## src/rtl/hex_key_entry_pkg.sv

```systemverilog
// Shared keyboard definitions: PS/2 scan-set-2 prefix and control codes,
// the decode FSM state type, and a helper that flags bytes with no key meaning.
package hex_key_entry_pkg;

  localparam logic [7:0] SC_EXT   = 8'hE0;
  localparam logic [7:0] SC_BRK   = 8'hF0;
  localparam logic [7:0] SC_ENTER = 8'h5A;
  localparam logic [7:0] SC_BKSP  = 8'h66;
  localparam logic [7:0] SC_ESC   = 8'h76;

  typedef enum logic [1:0] {
    ST_IDLE,
    ST_EXT,
    ST_BRK,
    ST_EXT_BRK
  } kbd_state_e;

  // Keyboard status/ack bytes and the pause prefix carry no key meaning here.
  function automatic logic is_noise(input logic [7:0] code);
    return (code == 8'hE1) || (code == 8'hAA) || (code == 8'hFA) ||
           (code == 8'hEE) || (code == 8'hFE) || (code == 8'h00);
  endfunction

endpackage

```

## src/rtl/hex_key_entry_scan_to_hex.sv

```systemverilog
// Combinational key classifier: maps a make code (plus extended flag) to a
// hex nibble or to one of the Enter / Backspace / Esc control keys.
module scan_to_hex
  import hex_key_entry_pkg::*;
(
  input  logic [7:0] code_i,
  input  logic       ext_i,
  output logic       is_hex_o,
  output logic [3:0] value_o,
  output logic       is_enter_o,
  output logic       is_bksp_o,
  output logic       is_esc_o
);

  always_comb begin
    is_hex_o   = 1'b0;
    value_o    = 4'h0;
    is_enter_o = 1'b0;
    is_bksp_o  = 1'b0;
    is_esc_o   = 1'b0;
    if (ext_i) begin
      // Keypad Enter is the only extended key with a meaning here.
      is_enter_o = (code_i == SC_ENTER);
    end else begin
      is_hex_o = 1'b1;
      case (code_i)
        8'h45, 8'h70: value_o = 4'h0;
        8'h16, 8'h69: value_o = 4'h1;
        8'h1E, 8'h72: value_o = 4'h2;
        8'h26, 8'h7A: value_o = 4'h3;
        8'h25, 8'h6B: value_o = 4'h4;
        8'h2E, 8'h73: value_o = 4'h5;
        8'h36, 8'h74: value_o = 4'h6;
        8'h3D, 8'h6C: value_o = 4'h7;
        8'h3E, 8'h75: value_o = 4'h8;
        8'h46, 8'h7D: value_o = 4'h9;
        8'h1C:        value_o = 4'hA;
        8'h32:        value_o = 4'hB;
        8'h21:        value_o = 4'hC;
        8'h23:        value_o = 4'hD;
        8'h24:        value_o = 4'hE;
        8'h2B:        value_o = 4'hF;
        default:      is_hex_o = 1'b0;
      endcase
      is_enter_o = (code_i == SC_ENTER);
      is_bksp_o  = (code_i == SC_BKSP);
      is_esc_o   = (code_i == SC_ESC);
    end
  end

endmodule

```

## src/rtl/hex_key_entry.sv

```systemverilog
// PS/2 scan-code to hex-digit entry: prefix-tracking decode FSM, typematic
// repeat filter and a shift buffer of the most recent NUM_DIGITS digits.
module hex_key_entry
  import hex_key_entry_pkg::*;
#(
  parameter int NUM_DIGITS = 4,
  parameter bit REPEAT_EN  = 1'b0
) (
  input  logic                    clock,
  input  logic                    reset,
  input  logic [7:0]              scan_code,
  input  logic                    scan_valid,
  input  logic                    clear,
  output logic [3:0]              digit,
  output logic                    digit_valid,
  output logic [4*NUM_DIGITS-1:0] digits,
  output logic [3:0]              count,
  output logic                    enter_pulse,
  output logic                    overflow
);

  localparam int         W    = 4 * NUM_DIGITS;
  localparam logic [3:0] FULL = 4'(NUM_DIGITS);

  kbd_state_e state_q, state_d;
  logic [7:0] held_q, held_d;
  logic [3:0] digit_q, digit_d;
  logic       dv_q, dv_d;
  logic [W-1:0] digits_q, digits_d;
  logic [3:0] count_q, count_d;
  logic       ent_q, ent_d;
  logic       ovf_q, ovf_d;

  logic       make_vld, brk_vld, ext;
  logic       is_hex, is_enter, is_bksp, is_esc;
  logic [3:0] key_val;
  logic       accept;

  scan_to_hex u_map (
    .code_i     (scan_code),
    .ext_i      (ext),
    .is_hex_o   (is_hex),
    .value_o    (key_val),
    .is_enter_o (is_enter),
    .is_bksp_o  (is_bksp),
    .is_esc_o   (is_esc)
  );

  always_comb begin
    state_d  = state_q;
    make_vld = 1'b0;
    brk_vld  = 1'b0;
    ext      = 1'b0;
    if (scan_valid) begin
      case (state_q)
        ST_IDLE: begin
          if (scan_code == SC_EXT)      state_d = ST_EXT;
          else if (scan_code == SC_BRK) state_d = ST_BRK;
          else                          make_vld = !is_noise(scan_code);
        end
        ST_EXT: begin
          if (scan_code == SC_BRK) begin
            state_d = ST_EXT_BRK;
          end else begin
            state_d  = ST_IDLE;
            make_vld = 1'b1;
            ext      = 1'b1;
          end
        end
        default: begin
          // Any byte after F0, prefixes included, is the released key code.
          state_d = ST_IDLE;
          brk_vld = 1'b1;
        end
      endcase
    end
  end

  assign accept = make_vld && (is_hex || is_enter || is_bksp || is_esc) &&
                  (REPEAT_EN || (scan_code != held_q));

  always_comb begin
    held_d   = held_q;
    digit_d  = digit_q;
    dv_d     = 1'b0;
    digits_d = digits_q;
    count_d  = count_q;
    ent_d    = 1'b0;
    ovf_d    = ovf_q;
    if (accept) held_d = scan_code;
    if (brk_vld && (scan_code == held_q)) held_d = 8'h00;
    if (accept) begin
      if (is_hex) begin
        digit_d  = key_val;
        dv_d     = 1'b1;
        digits_d = (digits_q << 4) | W'(key_val);
        if (count_q == FULL) ovf_d = 1'b1;
        else                 count_d = count_q + 4'd1;
      end
      if (is_bksp && (count_q != 4'd0)) begin
        digits_d = digits_q >> 4;
        count_d  = count_q - 4'd1;
      end
      if (is_enter) ent_d = 1'b1;
      if (is_esc) begin
        digits_d = '0;
        count_d  = 4'd0;
        ovf_d    = 1'b0;
      end
    end
    // Clear overrides the buffer effect of a coincident key; its pulses remain.
    if (clear) begin
      digits_d = '0;
      count_d  = 4'd0;
      ovf_d    = 1'b0;
    end
  end

  always_ff @(posedge clock) begin
    if (reset) begin
      state_q  <= ST_IDLE;
      held_q   <= 8'h00;
      digit_q  <= 4'h0;
      dv_q     <= 1'b0;
      digits_q <= '0;
      count_q  <= 4'd0;
      ent_q    <= 1'b0;
      ovf_q    <= 1'b0;
    end else begin
      state_q  <= state_d;
      held_q   <= held_d;
      digit_q  <= digit_d;
      dv_q     <= dv_d;
      digits_q <= digits_d;
      count_q  <= count_d;
      ent_q    <= ent_d;
      ovf_q    <= ovf_d;
    end
  end

  assign digit       = digit_q;
  assign digit_valid = dv_q;
  assign digits      = digits_q;
  assign count       = count_q;
  assign enter_pulse = ent_q;
  assign overflow    = ovf_q;

endmodule

```

## config.mk

```make
export PLATFORM = asap7
export DESIGN_NAME = hex_key_entry
export DESIGN_NICKNAME = d
export VERILOG_FILES = /design/src/rtl/hex_key_entry_pkg.sv /design/src/rtl/hex_key_entry_scan_to_hex.sv /design/src/rtl/hex_key_entry.sv
export SDC_FILE = /design/constraint.sdc
export NUM_CORES = 1
export LEC_CHECK = 0
export BUFFER_PORTS_ARGS = -buffer_cell BUFx2_ASAP7_75t_R
export CAP_MARGIN = 20
export CELL_PAD_IN_SITES_DETAIL_PLACEMENT = 0
export CELL_PAD_IN_SITES_GLOBAL_PLACEMENT = 1
export CORE_UTILIZATION = 46
export CORNER = BC
export CTS_CLUSTER_DIAMETER = 40
export CTS_CLUSTER_SIZE = 28
export DETAILED_ROUTE_END_ITERATION = 7
export HOLD_SLACK_MARGIN = 2.0
export PLACE_DENSITY = 0.81
export SLEW_MARGIN = 20
export SYNTH_ARGS = -nofsm -noshare
export SYNTH_HDL_FRONTEND = slang
export SYNTH_SLANG_ARGS = --single-unit
```

## constraint.sdc

```tcl
# times in ps, capacitances in fF
create_clock -name clock -period 335 [get_ports clock]
set_input_delay 67 -clock clock [delete_from_list [all_inputs] [get_ports clock]]
set_output_delay 67 -clock clock [all_outputs]
set_load 10 [all_outputs]
```

# Yosys cells after proc, flatten, opt, wreduce, memory -nomap -nowiden
# Cells that the tools add are included.
# classes
n_addsub	2
n_eq_ne	42
mux	31
bitwise_logic	2
n_reduce_logical	38
# op_table
cell	count
equality test 8 x 7 -> 1 bit (second input constant)	15
equality test 8 x 6 -> 1 bit (second input constant)	11
one-hot mux 4 bit (15 select lines)	1
equality test 8 bit (second input constant)	7
two-way mux 16 bit	3
OR reduction 2 bit	13
OR reduction 26 bit	1
equality test 8 x 5 -> 1 bit (second input constant)	3
two-way mux 4 bit	5
two-way mux 1 bit	17
OR 16 x 4 -> 16 bit	1
equality test 8 bit	1
zero test 8 bit	1
logical OR 1 bit	8
inequality test 8 bit	1
two-way mux 2 bit	3
AND reduction 2 bit	3
AND reduction 3 bit	2
adder 4 x 1 -> 4 bit (second input constant)	1
equality test 4 x 3 -> 1 bit (second input constant)	1
logical AND 1 bit	4
one-hot mux 2 bit (2 select lines)	1
nonzero test 2 bit	2
nonzero test 4 bit	1
other kinds (9)	9
# totals
ff_bits	37
out_inout_bits	27
elab_cells	123

# Depth between registers and ports, before layout
# Gate-level depths: netlist of the first run.
# logic_depth
ltp_word	15
ltp_mapped	11

# Modules after synthesis
# A second synthesis of the first run with hierarchy kept.
# hier_totals
cells_unflattened	348
hier_area_um2	40.445
# modules_own_cells
mod	n_inst	cells_per_inst	area_per_inst_um2	seq_area_each_um2
hex_key_entry	1	283	33.680	10.789
scan_to_hex	1	65	6.765	0.000

# Worst setup path before layout of the first run
# No wires, ideal clock.
# synth_timing
path_type	input to register
from	input port scan_code[7]
to	register digits_q[10] (netlist: digits[10])
t_arrival_ps	286.5
required_time_ps	319.9
slack_ps	33.5
stages	11
n_path_buf	3
path_cell_list	BUFx3 -> NOR2x1 -> AND3x1 -> AO32x1 -> OR4x1 -> OA31x2 -> BUFx6f -> OAI21x1 -> BUFx4f -> AND2x2 -> OA21x2
# synth_via
elab_chain_len	14
# synth_rtl
element	line	rtl
start, declared	hex_key_entry.sv:11	input logic [7:0] scan_code,
equality test 8 bit	hex_key_entry_pkg.sv:20	return (code == 8'hE1) || (code == 8'hAA) || (code == 8'hFA) ||
logical OR 1 bit (3 in series)	hex_key_entry_pkg.sv:20	
logical OR 1 bit (2 in series)	hex_key_entry_pkg.sv:21	(code == 8'hEE) || (code == 8'hFE) || (code == 8'h00);
zero test 1 bit	hex_key_entry.sv:59	else make_vld = !is_noise(scan_code);
two-way mux 1 bit	hex_key_entry.sv:58	else if (scan_code == SC_BRK) state_d = ST_BRK;
two-way mux 1 bit	hex_key_entry.sv:57	if (scan_code == SC_EXT) state_d = ST_EXT;
one-hot mux 1 bit (2 select lines)	hex_key_entry.sv:55	case (state_q)
two-way mux 1 bit	hex_key_entry.sv:54	if (scan_valid) begin
logical AND 1 bit (2 in series)	hex_key_entry.sv:79	assign accept = make_vld && (is_hex || is_enter || is_bksp || is_esc) &&
AND reduction 2 bit (no source line)	n/a	
end signal, assigned	hex_key_entry.sv:134	digits_q <= digits_d;
end, declared	hex_key_entry.sv:29	logic [W-1:0] digits_q, digits_d;
# Parallel ways exist; a longest one is shown, timed or not.
# A chain may end at the register's enable or synchronous reset.

# Worst setup path in the final report of the first run
# layout_timing
from	input port scan_code[2]
to	register digits_q[3] (netlist: digits[3])
# Same word-level chain as after synthesis.

==> results of run 1 <==
## power by group
| part | leakage (nW) | switching [mW] | internal (mW) | total, mW |
|---|---|---|---|---|
| clock network | 0.718 | 0.0586 | 0.0643 | 0.123 |
| registers | 6.10 | 0.00265 | 0.171 | 0.173 |
| logic | 23.0 | 0.0374 | 0.0272 | 0.0647 |
| total | 29.8 | 0.0987 | 0.262 | 0.361 |
## sequential cells by signal, summed over array words and instances (netlist names)
signal       flops
digits          16
held_q           8
overflow         1
count            4
digit            4
digit_valid      1
enter_pulse      1
state_q          2
## logic make-up (layout without fill, tap and decap cells)
group / count (synthesis) / in the layout / share of synthesized area [%]
AO/OA/AOI/OAI: 91 / 91 / 27.3
XOR/XNOR: 10 / 10 / 4.22
buffers and inverters: 65 / 97 / 11.2
flip-flops: 37 / 37 / 28.2
AND/OR/NAND/NOR: 117 / 117 / 29.1
## synthesized netlist by cell type (2+ instances only)
library cell and count:
INVx1 43, DFFHQNx1 37, OA211x2 27, NAND2x1 23
AND2x2 20, AND3x1 19, AO32x1 18, OA21x2 17
AO21x1 12, NOR2x1 11, XNOR2x2 9, AND4x1 8
BUFx2 8, BUFx6f 7, OAI21x1 7, OR4x1 7
OR2x2 6, AND4x2 4, OR3x1 4, AND5x1 3
AO22x1 3, OR5x1 3, BUFx3 2, BUFx4f 2
BUFx8 2, NAND2x2 2, OR4x2 2
## worst max-delay path by stage
| stage | end | cells after the start |
|---|---|---|
| after floorplan | digits[10] | 11 |
| after global placement | digits[2] | 10 |
| after detailed placement | digits[1] | 9 |
| after CTS | digits[3] | 10 |
| after global routing | digits[0] | 10 |
| final | digits[3] | 10 |
## layer usage
| metal | routed length, um | global-route usage, % | vias to the layer above |
|---|---|---|---|
| M1 | - | - | 1208 |
| M2 | 319 | 19.0 | 1608 |
| M3 | 355 | 14.3 | 204 |
| M4 | 80 | 2.51 | 22 |
| M5 | 20 | 1.70 | 0 |
| M6 | 0 | 0 | 0 |
| M7 | 0 | 0 | - |
## through the flow
step	instances	hold slack [ps]	instance area, um2	util, %
2_1_floorplan	320	42.0	38.3	-
3_3_place_gp	410	43.9	41.3	51.1
3_5_place_dp	410	43.6	41.3	51.1
4_1_cts	418	38.4	42.2	52.2
5_1_grt	418	37.5	42.2	52.2
6_report	418	38.8	42.2	52.2
## final cells by class
class,count,area [um2]
flip-flops and latches,37,10.8
fillers,461,38.6
well taps,66,1.92
clock buffers,8,0.904
inverters,44,1.94
repair buffers,45,3.44
multi-input cells,218,23.2
==> metrics.txt, run 1 <==
Post-synth ARST share 0%; TritonCTS clock tree built; max cap viols 0; Hold EP digit[1]; R2R cell count 9; final setup TNS 0 ps; hpwl dp 599 um; Crit. Startpoint scan_code[2]; min cycle time layout 278 ps; syn_nets 332; H-tree depth 2; pre-CTS setup slack 14.8 ps; CP Class input port to register; arrival time worst endpoint 308 ps; hold_sp reset; number of setup buffers added after CTS 0; VDD IR max 2.48 mV; largest cells by area after synthesis DFFHQNx1, OA211x2, AO32x1, NAND2x1, INVx1; period utilisation layout 82.8%; fraction of layout cells with a size suffix above 1 42.0%; post-route ant nets 0; buffers plus inverters on the worst setup path 2; CTS root buffer BUFx2; routed wire length 776 um; initial drt markers 87; largest net degree at the start of global routing 24; Worst Setup End Kind register; FP Rows 33; Yosys cell types 41; clock sink total 37; gr usage total 7.71%; antenna cells 0; WL/cell 1.86 um; CP max-delay cell OR4x2; dominant cell type by area after synthesis DFFHQNx1; Mean Syn Cell Area 0.120 um2; CTS Buf Count 5; Max-slew headroom 65.9%; GP Congestion 0.549; crit path launch type input port; status completed; Power Total 0.361 mW; cell repeated most along the worst path OR4x2; reg2reg end digits[13]; CTS-repair resized insts 0; CP top delay family simple AND/OR/NAND/NOR gates; crit-path max FO 12; Core ar. 80.8 um2; power per cell area 8550 nW/um2; global-route wire length before repair 1.26 mm; Clock transition at path regs 27 ps; Worst Clk Skew 3.84 ps; Synth Instances 320; drt pass-1 iters 4; Worst Tran Pin Value 109 ps; number of global-route vias before repair 2659; Synth Warn # 1; sequential-to-total area share from yosys stat 28.2%; critical path cell sequence BUFx2 -> OR4x2 -> OR4x2 -> AND4x2 -> OR2x2 -> NAND2x2 -> OAI21x1 -> BUFx6f -> NAND2x1 -> OA211x2; Initial Utilization 47.4%; Final WS setup 57.5 ps; residual DRC count 0; RSZ-0062 raised after global routing no; fmax 3.60 GHz; die width 11.1 um; Slew Limit Fails 0; Crit Reg-Reg Startpoint held_q[0]; via-per-instance ratio 7.28; Post-synth top flop DFFHQNx1; Cell Area, Synth 38.3 um2; IO Port Bufs 38; via count 3042; delay of the slowest cell on the worst path 40 ps; CP required 365 ps; nets@finish 363; grt ovf 0; Max Root-Sink Buffers 2; post-synth top area share 28.2%; Hold Vio Cnt, Final 0; Hold Path Stages 2; IO Count 39; Hold-fix buffers, CTS 0; R2R Setup Slk 75 ps; hold crit path type input port to register; Synth Register Bits 37; most frequent cells in the layout BUFx2, INVx1, DFFHQNx1; Die ar. 124 um2; Setup-failing EPs final 0; Layout Area Growth over Synthesis 10.2%; leakage power 29.8 nW; most common cell after layout, fill and taps aside BUFx2; Worst-Skew Late Latency 40 ps; chip height 11.1 um
No activity file was read; power rests on OpenSTA's default activity.
==> run 2, diff against run 1 <==
--- a/config.mk
+++ b/config.mk
@@ -5,17 +5,18 @@
 export SDC_FILE = /design/constraint.sdc
 export NUM_CORES = 1
 export LEC_CHECK = 0
+export ABC_AREA = 1
 export BUFFER_PORTS_ARGS = -buffer_cell BUFx2_ASAP7_75t_R
 export CAP_MARGIN = 20
 export CELL_PAD_IN_SITES_DETAIL_PLACEMENT = 0
 export CELL_PAD_IN_SITES_GLOBAL_PLACEMENT = 1
-export CORE_UTILIZATION = 46
+export CORE_UTILIZATION = 42
 export CORNER = BC
 export CTS_CLUSTER_DIAMETER = 40
 export CTS_CLUSTER_SIZE = 28
 export DETAILED_ROUTE_END_ITERATION = 7
 export HOLD_SLACK_MARGIN = 2.0
-export PLACE_DENSITY = 0.81
+export PLACE_DENSITY = 0.77
 export SLEW_MARGIN = 20
 export SYNTH_ARGS = -nofsm -noshare
 export SYNTH_HDL_FRONTEND = slang
==> constraint.sdc (replaced) <==
# times in ps, capacitances in fF
create_clock -name clock -period 220 [get_ports clock]
set_input_delay 44 -clock clock [delete_from_list [all_inputs] [get_ports clock]]
set_output_delay 44 -clock clock [all_outputs]
set_load 10 [all_outputs]
==> metrics.txt, run 2 <==
status finished, violations left; failing checks setup timing; Int Power 0.477 mW (+82%); Hold-fix buffers, CTS 0 (unchanged); pre-CTS setup slack -65.6 ps (-80.4 ps); Power Total 0.691 mW (+91%); sequential-to-total area share from yosys stat 22.3% (-5.8 points); WL/cell 1.57 um (-15%); WL M3 556 um (+57%); post-synthesis compound-gate area fraction 22.7% (-4.6 points); fmax 4.42 GHz; IO Count 39 (unchanged); synthesized-area fraction occupied by adder cells 0% (unchanged); CP required 251 ps (-114 ps); Core ar. 113 um2 (+39%); Hold Vio Cnt, Final 0 (unchanged); period utilisation layout 103%; max cap viols 0 (unchanged); max reg flops 16 (unchanged); Synth Warn # 1 (unchanged); residual DRC count 0 (unchanged); FP Rows 39 (+18%); Worst Clk Skew 3.21 ps (-0.636 ps); die width 12.7 um (+14%); Crit Reg-Reg Startpoint state_q[1]; CTS root buffer BUFx4; Mean Syn Cell Area 0.116 um2 (-3.5%); routed wire length 1.03 mm (+32%); Synth Register Bits 37 (unchanged); clock sink total 37 (unchanged); GP Congestion 0.553 (+0.77%); delay of the slowest cell on the worst path 40 ps (about the same); Clock transition at path regs 20 ps (-7 ps); DP Cell Count 623 (+52%); Die ar. 162 um2 (+31%); switch share 31.0% (+3.6 points); CP max-delay cell DFFHQNx1; syn_nets 430 (+30%); largest net degree at the start of global routing 22 (-8.3%); synthesized-area fraction occupied by and/or/nand/nor cells 41.3% (+12 points); Max Root-Sink Buffers 2 (unchanged); Cell Area, Synth 48.3 um2 (+26%); combinational group share of total power 29.1% (+11 points); CP top delay family simple AND/OR/NAND/NOR gates; final setup TNS -70.6 ps (-70.6 ps); leakage power 51.3 nW (+72%); Post-synth top flop DFFHQNx1; crit-path max FO 5 (-7); Final WS setup -6.29 ps (-63.7 ps); post-route ant nets 0 (unchanged); dominant cell type by area after synthesis DFFHQNx1; CTS Buf Count 5 (unchanged); IO Port Bufs 38 (unchanged); Post-synth ARST share 0% (unchanged); CP Class register to register; buffers plus inverters on the worst setup path 2 (unchanged); nets@finish 585 (+61%); via-per-instance ratio 5.95 (-18%); routed wl M4 47 um (-41%); RSZ-0062 raised after global routing yes; drt pass-1 iters 2 (-2); critical path cell sequence INVx1 -> NOR2x1 -> OAI21x1 -> NOR2x2 -> OR3x2 -> NAND3x1 -> OAI21x1 -> NOR2x2 -> BUFx6f -> NOR2x1 -> AOI211x1; Worst Tran Pin Value 83.1 ps (-26.1 ps); Worst-Skew Late Latency 44 ps (+4 ps); Sequential Power Share 38.6% (-9.4 points); Yosys cell types 34 (-17%); post-synth top area share 22.3% (-5.8 points); Worst Setup End Kind register; Slew Limit Fails 0 (unchanged); Non-Filler Instances 652 (+56%); most common cell in the netlist NAND2x1; crit path launch type register; Initial Utilization 42.9% (-4.5 points); hold_sp reset; xor and xnor area share after synthesis 3.32% (-0.90 points); initial drt markers 48 (-45%); clock share of power 32.3% (-1.8 points); fillers 655 (+42%); fraction of layout cells with a size suffix above 1 47.0% (+5.0 points); largest family of logic cells by synthesized area simple AND/OR/NAND/NOR gates; min cycle time layout 226 ps; M2 WL 395 um (+24%); most common cell after layout, fill and taps aside BUFx3; Max-slew headroom 74.0% (+8.2 points); global-route wire length before repair 1.71 mm (+36%); Min Hold Slack 24.5 ps (-14.3 ps); chip height 12.7 um (+14%); Crit. Startpoint state_q[1]; hold crit path type input port to register; Layout Area Growth over Synthesis 37.7%; number of global-route vias before repair 3816 (+44%); grt ovf 0 (unchanged); net switching power 0.214 mW (+120%); VDD IR max 5.51 mV (+120%); Synth Instances 418 (+31%); gr usage total 7.94% (+0.23 points); TritonCTS clock tree built; hpwl dp 835 um (+39%); Setup-failing EPs final 22 (+22); H-tree depth 2 (unchanged); most frequent cells in the layout BUFx3, NAND2x1, NOR2x1; arrival time worst endpoint 257 ps (-51 ps); largest cells by area after synthesis DFFHQNx1, NAND2x1, NOR2x1, AO21x1, INVx1; antenna cells 0 (unchanged); synth cell count leaders NAND2x1, NOR2x1, INVx1; via count 3877 (+27%); power per cell area 10400 nW/um2 (+22%)
run 2: cell count changes after synthesis, moves of 10 or more:
| cell | before | now |
|---|---|---|
| AO32x1 | 18 | 1 |
| NAND3x1 | 1 | 13 |
| AOI21x1 | 0 | 18 |
| NAND2x2 | 2 | 13 |
| AO21x1 | 12 | 31 |
| OA211x2 | 27 | 3 |
| XOR2x2 | 0 | 10 |
| NOR2x1 | 11 | 63 |
| NAND2x1 | 23 | 66 |
| AND2x2 | 20 | 5 |
run 2: stage by stage:
step | util [%] | instance area, um2
global route | 59.1 | 66.5
global placement | 54.5 | 61.3
finish | 59.1 | 66.5
floorplan | - | 49.3
CTS | 58.1 | 65.4
detailed placement | 54.5 | 61.3
run 2: final cells by class:
type	count	area (um2)	area share (%)
multi-input cells	304	34.2	51.5
repair buffers	165	15.0	22.6
flip-flops and latches	37	10.8	16.2
inverters	60	3.06	4.60
well taps	78	2.27	3.42
clock buffers	6	0.948	1.43
clock inverters	2	0.175	0.263
run 2: power by group through the flow:
| stage | logic [mW] | clock network [mW] | registers [mW] |
|---|---|---|---|
| after CTS | 0.195 | 0.225 | 0.267 |
| after global placement | 0.181 | 0 | 0.277 |
| after floorplan | 0.131 | 0 | 0.277 |
| after detailed placement | 0.182 | 0 | 0.277 |
| final | 0.201 | 0.223 | 0.267 |
| after global routing | 0.208 | 0.234 | 0.267 |
run 2: logic make-up after synthesis:
logic type             count (synthesis)
buffers and inverters                 77
XOR/XNOR                              10
flip-flops                            37
AO/OA/AOI/OAI                         96
AND/OR/NAND/NOR                      198
run 2: timing repair:
item,in CTS,in global routing
pin swaps,22,19
setup buffers,11,8
gates cloned,3,0
hold endpoints to repair,0,0
gates resized for setup,47,12
setup endpoints to repair,29,29
run 2: final timing paths:
path / endpoint / slack (ps) / cells after the start
setup / recovery: digits[8] / -6 / 11
hold / removal: digit[2] / 24 / 3
setup reg to reg: digits[8] / -6 / 11
hold reg to reg: held_q[7] / 45 / 2
run 2: worst register-to-register path: stages, from the launching register on:
cell	delay, ps
DFFHQNx1	40
INVx1	13
NOR2x1	17
OAI21x1	14
NOR2x2	13
OR3x2	28
NAND3x1	15
OAI21x1	17
NOR2x2	18
BUFx6f	20
NOR2x1	10
AOI211x1	12
run 2: per-layer routing:
metal / part of all wire (%) / GRT usage [%]
M2: 39 / 16.7
M3: 54 / 17.9
M4: 4.6 / 1.51
M5: 2.3 / 1.99
M6: 0 / 0
M7: 0 / 0
